==> src/rtl/wb_pipe_reg.sv <==
// MEM->WB pipeline register: DEPTH elastic stages of {write, quarter, data} with
// valid/ready handshake, bubble collapsing, synchronous flush, occupancy and forwarding taps.
module wb_pipe_reg #(
    parameter int DATA_W = 16,
    parameter int QTR_W  = 2,
    parameter int DEPTH  = 1,
    parameter int CNT_W  = $clog2(DEPTH + 1)
) (
    input  logic                    clk,
    input  logic                    rst,
    input  logic                    flush,
    input  logic                    in_valid,
    output logic                    in_ready,
    input  logic                    in_write,
    input  logic [QTR_W-1:0]        in_quarter,
    input  logic [DATA_W-1:0]       in_data,
    output logic                    out_valid,
    input  logic                    out_ready,
    output logic                    out_write,
    output logic [QTR_W-1:0]        out_quarter,
    output logic [DATA_W-1:0]       out_data,
    output logic [DEPTH-1:0]        fwd_write,
    output logic [DEPTH*QTR_W-1:0]  fwd_quarter,
    output logic [DEPTH*DATA_W-1:0] fwd_data,
    output logic [CNT_W-1:0]        occupancy
);

    logic [DEPTH-1:0]  stg_valid;
    logic [DEPTH-1:0]  stg_write;
    logic [DEPTH-1:0]  stg_load;
    logic [QTR_W-1:0]  stg_quarter [DEPTH];
    logic [DATA_W-1:0] stg_data    [DEPTH];

    logic             in_xfer;
    logic             out_xfer;
    logic [CNT_W-1:0] occ_q;
    logic [CNT_W-1:0] occ_d;

    genvar gi;
    generate
        for (gi = 0; gi < DEPTH; gi++) begin : g_stage
            logic              valid_q, valid_d;
            logic              write_q, write_d;
            logic [QTR_W-1:0]  quarter_q, quarter_d;
            logic [DATA_W-1:0] data_q, data_d;
            logic              load;
            logic              src_valid;
            logic              src_write;
            logic [QTR_W-1:0]  src_quarter;
            logic [DATA_W-1:0] src_data;

            // A stage can take a new entry when it is empty or its content moves on;
            // an empty stage anywhere downstream therefore frees everything behind it.
            if (gi == DEPTH - 1) begin : g_tail
                assign load = !valid_q | out_ready;
            end else begin : g_body
                assign load = !valid_q | g_stage[gi+1].load;
            end

            if (gi == 0) begin : g_src_input
                assign src_valid   = in_valid;
                assign src_write   = in_write;
                assign src_quarter = in_quarter;
                assign src_data    = in_data;
            end else begin : g_src_prev
                assign src_valid   = stg_valid[gi-1];
                assign src_write   = stg_write[gi-1];
                assign src_quarter = stg_quarter[gi-1];
                assign src_data    = stg_data[gi-1];
            end

            always_comb begin
                valid_d   = valid_q;
                write_d   = write_q;
                quarter_d = quarter_q;
                data_d    = data_q;
                if (load) begin
                    valid_d = src_valid;
                    if (src_valid) begin
                        write_d   = src_write;
                        quarter_d = src_quarter;
                        data_d    = src_data;
                    end
                end
                // Flush wins over any load; payload simply holds.
                if (flush) begin
                    valid_d   = 1'b0;
                    write_d   = write_q;
                    quarter_d = quarter_q;
                    data_d    = data_q;
                end
            end

            always_ff @(posedge clk or posedge rst) begin
                if (rst) begin
                    valid_q   <= 1'b0;
                    write_q   <= 1'b0;
                    quarter_q <= '0;
                    data_q    <= '0;
                end else begin
                    valid_q   <= valid_d;
                    write_q   <= write_d;
                    quarter_q <= quarter_d;
                    data_q    <= data_d;
                end
            end

            assign stg_valid[gi]   = valid_q;
            assign stg_write[gi]   = write_q;
            assign stg_quarter[gi] = quarter_q;
            assign stg_data[gi]    = data_q;
            assign stg_load[gi]    = load;

            assign fwd_write[gi]                     = valid_q & write_q;
            assign fwd_quarter[gi*QTR_W +: QTR_W]    = quarter_q;
            assign fwd_data[gi*DATA_W +: DATA_W]     = data_q;
        end
    endgenerate

    assign in_ready = stg_load[0];
    assign in_xfer  = in_valid & in_ready;
    assign out_xfer = stg_valid[DEPTH-1] & out_ready;

    always_comb begin
        occ_d = occ_q;
        if (in_xfer && !out_xfer) begin
            occ_d = occ_q + CNT_W'(1);
        end else if (!in_xfer && out_xfer) begin
            occ_d = occ_q - CNT_W'(1);
        end
        if (flush) begin
            occ_d = '0;
        end
    end

    always_ff @(posedge clk or posedge rst) begin
        if (rst) begin
            occ_q <= '0;
        end else begin
            occ_q <= occ_d;
        end
    end

    assign occupancy   = occ_q;
    assign out_valid   = stg_valid[DEPTH-1];
    assign out_write   = stg_valid[DEPTH-1] & stg_write[DEPTH-1];
    assign out_quarter = stg_quarter[DEPTH-1];
    assign out_data    = stg_data[DEPTH-1];

endmodule

==> config.mk <==
export PLATFORM = ihp-sg13g2
export DESIGN_NAME = wb_pipe_reg
export DESIGN_NICKNAME = d
export VERILOG_FILES = /design/src/rtl/wb_pipe_reg.sv
export SDC_FILE = /design/constraint.sdc
export NUM_CORES = 1
export LEC_CHECK = 0
export BUFFER_PORTS_ARGS = -buffer_cell sg13g2_buf_2
export CAP_MARGIN = 20
export CORE_AREA = 18 18 81 84
export CTS_BUF_LIST = sg13g2_buf_16
export CTS_CLUSTER_DIAMETER = 50
export DETAILED_ROUTE_END_ITERATION = 8
export DIE_AREA = 0 0 99 102
export PLACE_DENSITY = 0.86
export SYNTH_ARGS = -nofsm -noshare
export SYNTH_HDL_FRONTEND = slang
export SYNTH_SLANG_ARGS = --single-unit
export TNS_END_PERCENT = 1
==> constraint.sdc <==
create_clock -name clk -period 1.4 [get_ports clk]
set_input_delay 0.07 -clock clk [delete_from_list [all_inputs] [get_ports clk]]
set_output_delay 0.07 -clock clk [all_outputs]
set_load 0.005 [all_outputs]
==> implementation parameters, run 1 <==
Parameter                              Value

Critical path
  WP data arrival ... 1.00 ns
  Reg-to-reg setup timing slack ... 0.41 ns
  Buffers and inverters on the worst path ... 1
  Reg2reg start ... out_valid
  Category of the critical setup timing path ... reg2reg
  Top cell family by delay on the critical path ... buffers and inverters
  Startpoint kind of the worst setup timing path ... register
  Worst Reg-to-Reg Cells ... 4
  Maximum cell stage delay along the critical path ... 0.23 ns
  Largest driver fanout on the critical path ... 8
  Slowest CP cell ... sg13g2_buf_1
  CP required ... 1.41 ns
  Kind of end point of the critical path ... register
  Cell Chain, Critical Path ... nand2b_2 > and2_1 > buf_1 > mux2_2
  End of the worst register-to-register path ... fwd_data[1]

Final layout
  Antenna Diode Count ... 0
  Growth of design area from synthesis to finish ... 37.75%
  Number of fill cells in the layout ... 208
  Layout cell share with drive strength beyond 1 ... 0.6172
  Final Util ... 0.5878
  Multi-input logic area ... about 460 sq um
  Cell Count, Final, Fillers Out ... 128
  Area taken by flip-flops and latches ... 1029 sq um
  Net count reported at finish ... 151

Power
  Power density of the placed cells ... roughly 820 nW/um^2
  VDD IR-drop max ... 25,130 uV
  Leak pwr ... 0.1235 uW

Synthesis
  Combinational family with the most area after synthesis ... multiplexers
  Top post-synthesis cells by area ... sg13g2_dfrbpq_1 (60%), sg13g2_mux2_1 (11%), sg13g2_mux2_2 (10%), sg13g2_buf_1 (8.1%), sg13g2_buf_16 (2.7%)
  Post-Synthesis Mean Instance Area ... 23.44 sq um
  Top cell types by occurrence after synthesis ... sg13g2_dfrbpq_1 (21), sg13g2_buf_1 (19), sg13g2_mux2_1 (10)
  Synth Register Bits ... 21
  Most common cell in the netlist ... sg13g2_dfrbpq_1
  Warnings, synthesis ... 1
  Area of the mapped netlist ... 1711 sq um
  Most common flop cell mapped by yosys ... sg13g2_dfrbpq_1
  Yosys top cell area share ... 0.6013
  Unique masters post-synth ... 15
  Post-synthesis net count ... 97
  Cell count after synthesis ... 73
  Share of synthesized area occupied by flip-flops and latches ... 0.6013
  Mux contribution to synthesized area ... 0.2110
  Synthesized-area fraction occupied by xor and xnor cells ... 0
  Fraction of the mapped netlist area in simple logic gates ... 0.04242
  Synth area leader ... sg13g2_dfrbpq_1
  Compound-cell area share of the yosys netlist ... 0.01803

GRT
  Antenna violations before repair ... 0
  Total congestion overflow after global routing ... 0
  Overall routing resource usage ... 0.05496
  Wire length of the first global-routing pass ... ~5700 microns
  Via count of the first global-routing pass ... 711
  Maximum number of pins on one net before global-route repair ... 9

Die
  Vert. Die Dim ... 102 microns
  Chip Width ... 99 microns
  I/O pins ... 65
  Tapcells inserted ... 0
  Initial standard-cell utilization of the core ... 0.4267
  Die ar. ... 10,100 sq um
  Number of core rows ... 17
  Core Area ... 4010 sq um

Clocking
  Total clock buffers created by CTS ... 5
  Clock Pin Slew Worst Setup and Hold Paths ... roughly 0.020 ns
  Clock tree from TritonCTS ... done
  H-tree depth ... 2
  Hold buffer count at CTS ... 0
  # resized after CTS ... 0
  Clock insertion delay at the later pin of the skew report ... 0.13 ns
  Clk Tree Root Cell ... sg13g2_buf_16
  Number of buffers inserted by post-CTS setup repair ... 0
  TritonCTS sink count ... 21
  Largest buffer count on any clock path ... 2

Detailed routing
  Wire length per cell ... 29.41 microns
  DR DRC count ... 0
  Detailed Routing Iterations Pass 1 ... 4
  1st-iter DRT viols ... 26
  Total length of routed wires ... about 3800 microns
  Vias post-DR ... 638
  Detail-routed via count per cell ... 4.984
  ANT nets after route ... 0

Placed design
  Pre-CTS setup slack ... 0.3911 ns
  Buffers on Ports ... 64
  Placer's final routability congestion estimate ... 0.4964
  DP Wirelength ... 3230 microns
  Cells after DPL ... 120

STA
  Final Critical Period ... 0.9893 ns
  Sum Neg Setup Slack ... 0 ns
  Headroom to the max-slew limit ... 0.9072
  Share of the cycle needed by the critical path after routing ... 0.7066
  Maximum frequency from static timing analysis ... 1011 MHz
  Final setup vio count ... 0
  Pins over their fanout limit ... 0
  Final setup margin ... 0.4107 ns
  Number of hold-slack violations in the final timing report ... 0
  Slew of the pin with the lowest slew margin ... 0.2326 ns
  Worst slack on hold paths ... 0.06576 ns
  Count of final max-slew check failures ... 0
  Final worst clock skew ... 0.0005508 ns
  RSZ-0062 raised after global routing ... no

Min path
  Class of the tightest hold or removal check ... in2reg
  Launch instance of the worst min-delay path ... flush
  Worst hold path endpoint ... out_valid
  Hold Crit Depth ... 2

Outcome
  Run status ... completed

Run
  Number of max-capacitance violations reported ... 0
-- logic make-up (layout without fill, tap and decap cells) --
kind of cell | count (synthesis) | count (layout)
AO/OA/AOI/OAI | 3 | 3
AND/OR/NAND/NOR | 7 | 7
flip-flops | 21 | 21
multiplexers | 19 | 19
buffers and inverters | 23 | 78
-- registers in the layout, summed over array words and instances, names as in the netlist --
register / count
fwd_data: 16
fwd_quarter: 2
g_stage.write_q: 1
occupancy: 1
out_valid: 1
-- cell type report --
class / instances / area share
multi-input cells: 29 / 0.1971
clock buffers: 5 / 0.09623
repair buffers: 68 / 0.2587
clock inverters: 3 / 0.006928
inverters: 2 / 0.004619
flip-flops and latches: 21 / 0.4365
-- worst reg2reg max path: stages (launching register included) --
cell and delay [ns]:
sg13g2_dfrbpq_1 0.21, sg13g2_nand2b_2 0.06, sg13g2_and2_1 0.15, sg13g2_buf_1 0.23, sg13g2_mux2_2 0.23
-- cells in the final DEF, fill, tap and decap left out, drive strengths merged --
cell / n
nand3: 1
inv: 5
nand2b: 2
nand3b: 1
a21oi: 2
and2: 2
a21o: 1
dfrbpq: 21
nor2b: 1
buf: 73
mux2: 19
-- where the power goes --
group / total [uW] / internal, uW / switching, uW
clock: 714 / 526 / 188
combinational: 261 / 169 / 91.5
sequential: 964 / 922 / 42.7
-- how the worst max path moves through the flow --
stage / cells past startpoint / slack, ns / start / to
2_1_floorplan: 5 / 0.63 / out_valid / fwd_data[12]
3_3_place_gp: 4 / 0.43 / out_valid / fwd_data[14]
3_5_place_dp: 5 / 0.39 / in_valid / fwd_data[11]
4_1_cts: 4 / 0.41 / out_valid / fwd_data[11]
5_1_grt: 4 / 0.35 / out_valid / fwd_data[14]
6_report: 4 / 0.41 / out_valid / fwd_data[1]
-- per-stage QoR --
stage / cell area (sq um) / total power, uW
after global placement: 2114 / 1226
after detailed placement: 2114 / 1235
final: 2357 / 1939
after global routing: 2357 / 2014
after floorplan: 1711 / 1094
after CTS: 2357 / 1959
-- routing by layer --
layer	vias up	wire length [microns]	track usage
Metal1	353	-	-
Metal2	277	2061	0.1495
Metal3	8	1652	0.07767
Metal4	0	50	0
Metal5	-	0	0
(Power assumes the default switching activity.)
==> inputs of run 2 (changes only) <==
- CORE_AREA: 18 18 81 84 -> unset
- CORE_UTILIZATION: unset -> 44
- DIE_AREA: 0 0 99 102 -> unset
- clock period: 1.4 -> 1 ns (I/O delays scaled with it)
==> implementation parameters, run 2 (synthesized netlist as in run 1, its figures left out) <==
Parameter                              Value

Outcome
  Run status ... completed

Detailed routing
  Wire length per cell ... 29.73 microns (+1.1%)
  WL Metal4 ... 20 microns (-60%)
  WL Metal2 ... 2079 microns (+0.87%)
  Metal3 Wirelength ... 1706 microns (+3.3%)
  Total length of routed wires ... 3806 microns (+1.1%)
  DR DRC count ... 0 (unchanged)
  1st-iter DRT viols ... 41 (+58%)
  Detailed Routing Iterations Pass 1 ... 3 (-1)
  Vias post-DR ... 658 (+3.1%)
  Detail-routed via count per cell ... 5.141 (+3.1%)
  ANT nets after route ... 0 (unchanged)

GRT
  Total congestion overflow after global routing ... 0 (unchanged)
  Via count of the first global-routing pass ... 670 (-5.8%)
  Antenna violations before repair ... 0 (unchanged)
  Maximum number of pins on one net before global-route repair ... 9 (unchanged)
  Wire length of the first global-routing pass ... 5414 microns (-4.4%)
  Overall routing resource usage ... 0.05636 (+0.001394)

Power
  Power density of the placed cells ... 1146 nW/um^2 (+39%)
  Leak pwr ... 0.1079 uW (-13%)
  Switching power summed over all nets ... 456.0 uW (+42%)
  Clock power share ... 0.369 (about the same)
  Comb pwr share ... 0.136 (+0.002)
  Cell internal pwr ... 2267 uW (+40%)
  Share of power burned in registers ... 0.495 (-0.002)
  VDD IR-drop max ... 10,310 uV (-59%)
  Fraction of power spent switching nets ... 0.1675 (+0.001321)

Critical path
  Largest driver fanout on the critical path ... 7 (-1)
  CP required ... 1.01 ns (-0.40 ns)
  CP startpoint ... out_valid
  Category of the critical setup timing path ... reg2reg
  Kind of end point of the critical path ... register
  WP data arrival ... 0.93 ns (-0.07 ns)
  Startpoint kind of the worst setup timing path ... register
  Reg2reg start ... out_valid

STA
  Pins over their fanout limit ... 0 (unchanged)
  Count of final max-slew check failures ... 0 (unchanged)
  RSZ-0062 raised after global routing ... no
  Worst slack on hold paths ... 0.05239 ns (-0.01337 ns)
  Slew of the pin with the lowest slew margin ... 0.1709 ns (-0.06169 ns)
  Number of hold-slack violations in the final timing report ... 0 (unchanged)
  Maximum frequency from static timing analysis ... 1089 MHz (+7.7%)
  Final Critical Period ... 0.9186 ns (-0.07063 ns)
  Sum Neg Setup Slack ... 0 ns (unchanged)
  Final worst clock skew ... 0.0004219 ns (-0.0001289 ns)
  Final setup vio count ... 0 (unchanged)
  Share of the cycle needed by the critical path after routing ... 0.9186 (+0.2120)
  Headroom to the max-slew limit ... 0.9318 (+0.02460)

Clocking
  Total clock buffers created by CTS ... 5 (unchanged)
  Largest buffer count on any clock path ... 2 (unchanged)
  Hold buffer count at CTS ... 0 (unchanged)
  Clock tree from TritonCTS ... done
  TritonCTS sink count ... 21 (unchanged)
  Number of buffers inserted by post-CTS setup repair ... 0 (unchanged)
  Clk Tree Root Cell ... sg13g2_buf_16
  Clock insertion delay at the later pin of the skew report ... 0.13 ns (about the same)
  Clock Pin Slew Worst Setup and Hold Paths ... 0.02 ns (about the same)
  # resized after CTS ... 0 (unchanged)
  H-tree depth ... 2 (unchanged)

Die
  Vert. Die Dim ... 97.36 microns (-4.5%)
  Die ar. ... 9479 sq um (-6.1%)
  Initial standard-cell utilization of the core ... 0.4569 (+0.03018)
  Core Area ... 3745 sq um (-6.6%)
  Chip Width ... 97.36 microns (-1.7%)
  Tapcells inserted ... 0 (unchanged)
  I/O pins ... 65 (unchanged)
  Number of core rows ... 16 (-1)

Placed design
  Placer's final routability congestion estimate ... 0.5106 (+2.9%)
  Buffers on Ports ... 64 (unchanged)
  DP Wirelength ... 3174 microns (-1.8%)

Min path
  Launch instance of the worst min-delay path ... flush
  Class of the tightest hold or removal check ... in2reg

Final layout
  Net count reported at finish ... 151 (unchanged)
  Layout cell share with drive strength beyond 1 ... 0.6484 (+0.03125)
  Final Util ... 0.6342 (+0.04642)
  Antenna Diode Count ... 0 (unchanged)
  Flip-flop count of the largest register, all copies and words added ... 16 (unchanged)
  Number of fill cells in the layout ... 178 (-14%)
  Most common cell after layout, fill and taps aside ... sg13g2_buf_2
  Leading cell types in the layout, fill and taps excluded ... sg13g2_buf_2 (66), sg13g2_dfrbpq_1 (21), sg13g2_mux2_1 (10)
  Growth of design area from synthesis to finish ... 38.81%

Run
  Number of max-capacitance violations reported ... 0 (unchanged)
-- run 2: changes by cell type in the layout (fill, tap and decap cells not counted) --
cell | previous run | this run
sg13g2_buf_4 | 0 | 2
sg13g2_buf_2 | 64 | 66
sg13g2_buf_1 | 4 | 0
-- run 2: worst paths after layout --
| path | endpoint | cells past startpoint | slack [ns] |
|---|---|---|---|
| setup / recovery | fwd_data[9] | 4 | 0.08 |
| hold / removal | occupancy | 2 | 0.05 |
| max in group asynchronous | fwd_quarter[0] | 3 | 0.54 |
| hold reg to reg | occupancy | 2 | 0.32 |
| setup reg to reg | fwd_data[9] | 4 | 0.08 |
| min in group asynchronous | fwd_data[11] | 2 | 0.25 |
-- run 2: metal layers --
metal | global-route usage | vias to the layer above | part of all wire
Metal5 | 0 | - | 0
Metal4 | 0 | 0 | 0.0053
Metal3 | 0.08551 | 6 | 0.45
Metal2 | 0.1482 | 297 | 0.55
Metal1 | - | 355 | -
-- run 2: metrics by stage --
| step | worst slack [ns] | instance area [sq um] | instances | power, uW |
|---|---|---|---|---|
| 6_report | 0.08137 | 2375 | 128 | 2723 |
| 5_1_grt | 0.01652 | 2375 | 128 | 2804 |
| 4_1_cts | 0.07576 | 2375 | 128 | 2750 |
| 3_5_place_dp | 0.09622 | 2132 | 120 | 1733 |
| 3_3_place_gp | 0.1348 | 2132 | 120 | 1718 |
| 2_1_floorplan | 0.2268 | 1711 | 73 | 1532 |
-- run 2: critical path, stage by stage (launching register included) --
cell	delay (ns)
sg13g2_dfrbpq_1	0.21
sg13g2_nand2b_2	0.06
sg13g2_and2_1	0.18
sg13g2_buf_4	0.17
sg13g2_mux2_2	0.19
-- run 2: power by group through the flow --
stage	Combinational, uW	Clock [uW]	Sequential [uW]
2_1_floorplan	186	0	1350
3_3_place_gp	367	0	1350
3_5_place_dp	378	0	1360
4_1_cts	380	1020	1350
5_1_grt	401	1040	1360
6_report	371	1000	1350
-- run 2: cell type report --
type / instances / area (sq um) / share of cell area
repair buffers: 68 / 627.8 / 0.2643
clock buffers: 5 / 226.8 / 0.09549
multi-input cells: 29 / 464.5 / 0.1956
clock inverters: 3 / 16.33 / 0.006875
flip-flops and latches: 21 / 1029 / 0.4332
inverters: 2 / 10.89 / 0.004584
==> inputs of run 3 (changes only) <==
- BUFFER_PORTS_ARGS: -buffer_cell sg13g2_buf_2 -> -buffer_cell sg13g2_buf_1
- TNS_END_PERCENT: 1 -> unset
==> implementation parameters, run 3 (synthesized netlist as in run 1, its figures left out) <==
Parameter                              Value

Min path
  Class of the tightest hold or removal check ... in2reg
  Hold Crit Depth ... 2 (unchanged)

Clocking
  Clock tree from TritonCTS ... done
  TritonCTS sink count ... 21 (unchanged)
  Total clock buffers created by CTS ... 5 (unchanged)
  Hold buffer count at CTS ... 0 (unchanged)
  Clock Pin Slew Worst Setup and Hold Paths ... 0.02 ns (about the same)
  # resized after CTS ... 0 (unchanged)
  Largest buffer count on any clock path ... 2 (unchanged)
  Number of buffers inserted by post-CTS setup repair ... 0 (unchanged)
  Clk Tree Root Cell ... sg13g2_buf_16
  Clock insertion delay at the later pin of the skew report ... 0.13 ns (about the same)
  H-tree depth ... 2 (unchanged)

Power
  Share of power burned in registers ... 0.508 (+0.013)
  Comb pwr share ... 0.114 (-0.022)
  Clock power share ... 0.377 (+0.008)
  VDD IR-drop max ... 5350 uV (-48%)
  Cell internal pwr ... 2205 uW (-2.7%)
  Total power draw ... 2648 uW (-2.7%)
  Power density of the placed cells ... 1180 nW/um^2 (+2.9%)
  Fraction of power spent switching nets ... 0.1675 (about the same)
  Switching power summed over all nets ... 443.6 uW (-2.7%)
  Leak pwr ... 0.1091 uW (+1.1%)

STA
  Final worst clock skew ... 0.0006756 ns (+0.0002537 ns)
  Final Critical Period ... 0.9114 ns (-0.007251 ns)
  Headroom to the max-slew limit ... 0.9106 (-0.02129)
  Slew of the pin with the lowest slew margin ... 0.2243 ns (+0.05337 ns)
  Number of hold-slack violations in the final timing report ... 0 (unchanged)
  Share of the cycle needed by the critical path after routing ... 0.9114 (-0.007251)
  Maximum frequency from static timing analysis ... 1097 MHz (+0.80%)
  Sum Neg Setup Slack ... 0 ns (unchanged)
  Final setup vio count ... 0 (unchanged)
  RSZ-0062 raised after global routing ... no
  Count of final max-slew check failures ... 0 (unchanged)
  Pins over their fanout limit ... 0 (unchanged)

Critical path
  Largest driver fanout on the critical path ... 8 (+1)
  Reg-to-reg setup timing slack ... 0.09 ns (about the same)
  Slowest CP cell ... sg13g2_dfrbpq_1
  Kind of end point of the critical path ... register
  Buffers and inverters on the worst path ... 1 (unchanged)
  End of the worst register-to-register path ... fwd_data[2]
  Maximum cell stage delay along the critical path ... 0.21 ns (about the same)
  Reg2reg start ... out_valid
  Category of the critical setup timing path ... reg2reg
  CP startpoint ... out_valid
  CP required ... 1.01 ns (about the same)
  Timing endpoint of the critical path ... fwd_data[2]
  Depth of the critical timing path with buffers and inverters included ... 4 (unchanged)
  Cell Chain, Critical Path ... nand2b_2 > and2_1 > buf_2 > mux2_2
  Startpoint kind of the worst setup timing path ... register
  Worst Reg-to-Reg Cells ... 4 (unchanged)
  WP data arrival ... 0.92 ns (about the same)
  Top cell family by delay on the critical path ... flip-flops

GRT
  Total congestion overflow after global routing ... 0 (unchanged)
  Maximum number of pins on one net before global-route repair ... 9 (unchanged)
  Via count of the first global-routing pass ... 715 (+6.7%)
  Wire length of the first global-routing pass ... 5320 microns (-1.7%)
  Antenna violations before repair ... 0 (unchanged)
  Overall routing resource usage ... 0.05444 (-0.001920)

Die
  Number of core rows ... 16 (unchanged)
  Core Area ... 3745 sq um (unchanged)
  Tapcells inserted ... 0 (unchanged)
  Chip Width ... 97.36 microns (unchanged)
  Vert. Die Dim ... 97.36 microns (unchanged)
  Initial standard-cell utilization of the core ... 0.4569 (unchanged)
  I/O pins ... 65 (unchanged)
  Die ar. ... 9479 sq um (unchanged)

Detailed routing
  Wire length per cell ... 28.08 microns (-5.6%)
  1st-iter DRT viols ... 17 (-59%)
  Detail-routed via count per cell ... 5.031 (-2.1%)
  DR DRC count ... 0 (unchanged)
  Vias post-DR ... 644 (-2.1%)
  WL Metal4 ... 18 microns (-10%)
  Metal3 Wirelength ... 1619 microns (-5.1%)
  ANT nets after route ... 0 (unchanged)
  Detailed Routing Iterations Pass 1 ... 4 (+1)
  WL Metal2 ... 1956 microns (-5.9%)
  Total length of routed wires ... 3594 microns (-5.6%)

Final layout
  Leading cell types in the layout, fill and taps excluded ... sg13g2_buf_1 (66), sg13g2_dfrbpq_1 (21), sg13g2_mux2_1 (10)
  Growth of design area from synthesis to finish ... 31.18%
  Number of fill cells in the layout ... 198 (+11%)
  Most common cell after layout, fill and taps aside ... sg13g2_buf_1
  Final standard cell area without fillers ... 2244 sq um (-5.5%)
  Cell Count, Final, Fillers Out ... 128 (unchanged)
  Net count reported at finish ... 151 (unchanged)
  Flip-flop count of the largest register, all copies and words added ... 16 (unchanged)
  Layout cell share with drive strength beyond 1 ... 0.1328 (-0.5156)
  Antenna Diode Count ... 0 (unchanged)

Placed design
  Placement Cell Area ... 2001 sq um (-6.1%)
  Placer's final routability congestion estimate ... 0.4980 (-2.5%)
  Buffers on Ports ... 64 (unchanged)
  DP Wirelength ... 3088 microns (-2.7%)
  Cells after DPL ... 120 (unchanged)

Run
  Number of max-capacitance violations reported ... 0 (unchanged)

Outcome
  Run status ... completed
-- run 3: final cells by class --
| cell class | instances | area [sq um] | area share |
|---|---|---|---|
| inverter | 2 | 10.89 | 0.004850 |
| sequential | 21 | 1029 | 0.4584 |
| clock inverter | 3 | 16.33 | 0.007276 |
| timing repair buffer | 68 | 497.1 | 0.2215 |
| multi-input combinational | 29 | 464.5 | 0.2070 |
| clock buffer | 5 | 226.8 | 0.1011 |
-- run 3: power by group through the flow --
stage / Clock, uW / Combinational [uW] / Sequential [uW]
after detailed placement: 0 / 312 / 1350
after CTS: 1010 / 313 / 1350
final: 999 / 303 / 1350
after global placement: 0 / 304 / 1350
after floorplan: 0 / 186 / 1350
after global routing: 1040 / 333 / 1360
-- run 3: per-layer routing --
layer	part of all wire	vias up	track usage
Metal5	0	-	0
Metal3	0.45	2	0.08239
Metal1	-	349	-
Metal4	0.0050	0	0
Metal2	0.54	293	0.1435
-- run 3: stage by stage --
step           setup WS, ns  hold WS [ns]  utilization
3_3_place_gp         0.1319        0.1943       0.5344
3_5_place_dp        0.06403        0.1935       0.5344
6_report            0.08862       0.06039       0.5993
5_1_grt             0.03619       0.07599       0.5993
2_1_floorplan        0.2268        0.1027            -
4_1_cts             0.07866       0.05489       0.5993
-- run 3: worst min path at each step --
stage               startpoint        end  slack [ns]
floorplan                flush  occupancy        0.10
global placement         flush  occupancy        0.19
detailed placement       flush  out_valid        0.19
CTS                      flush  occupancy        0.05
global route             flush  occupancy        0.08
finish                   flush  occupancy        0.06
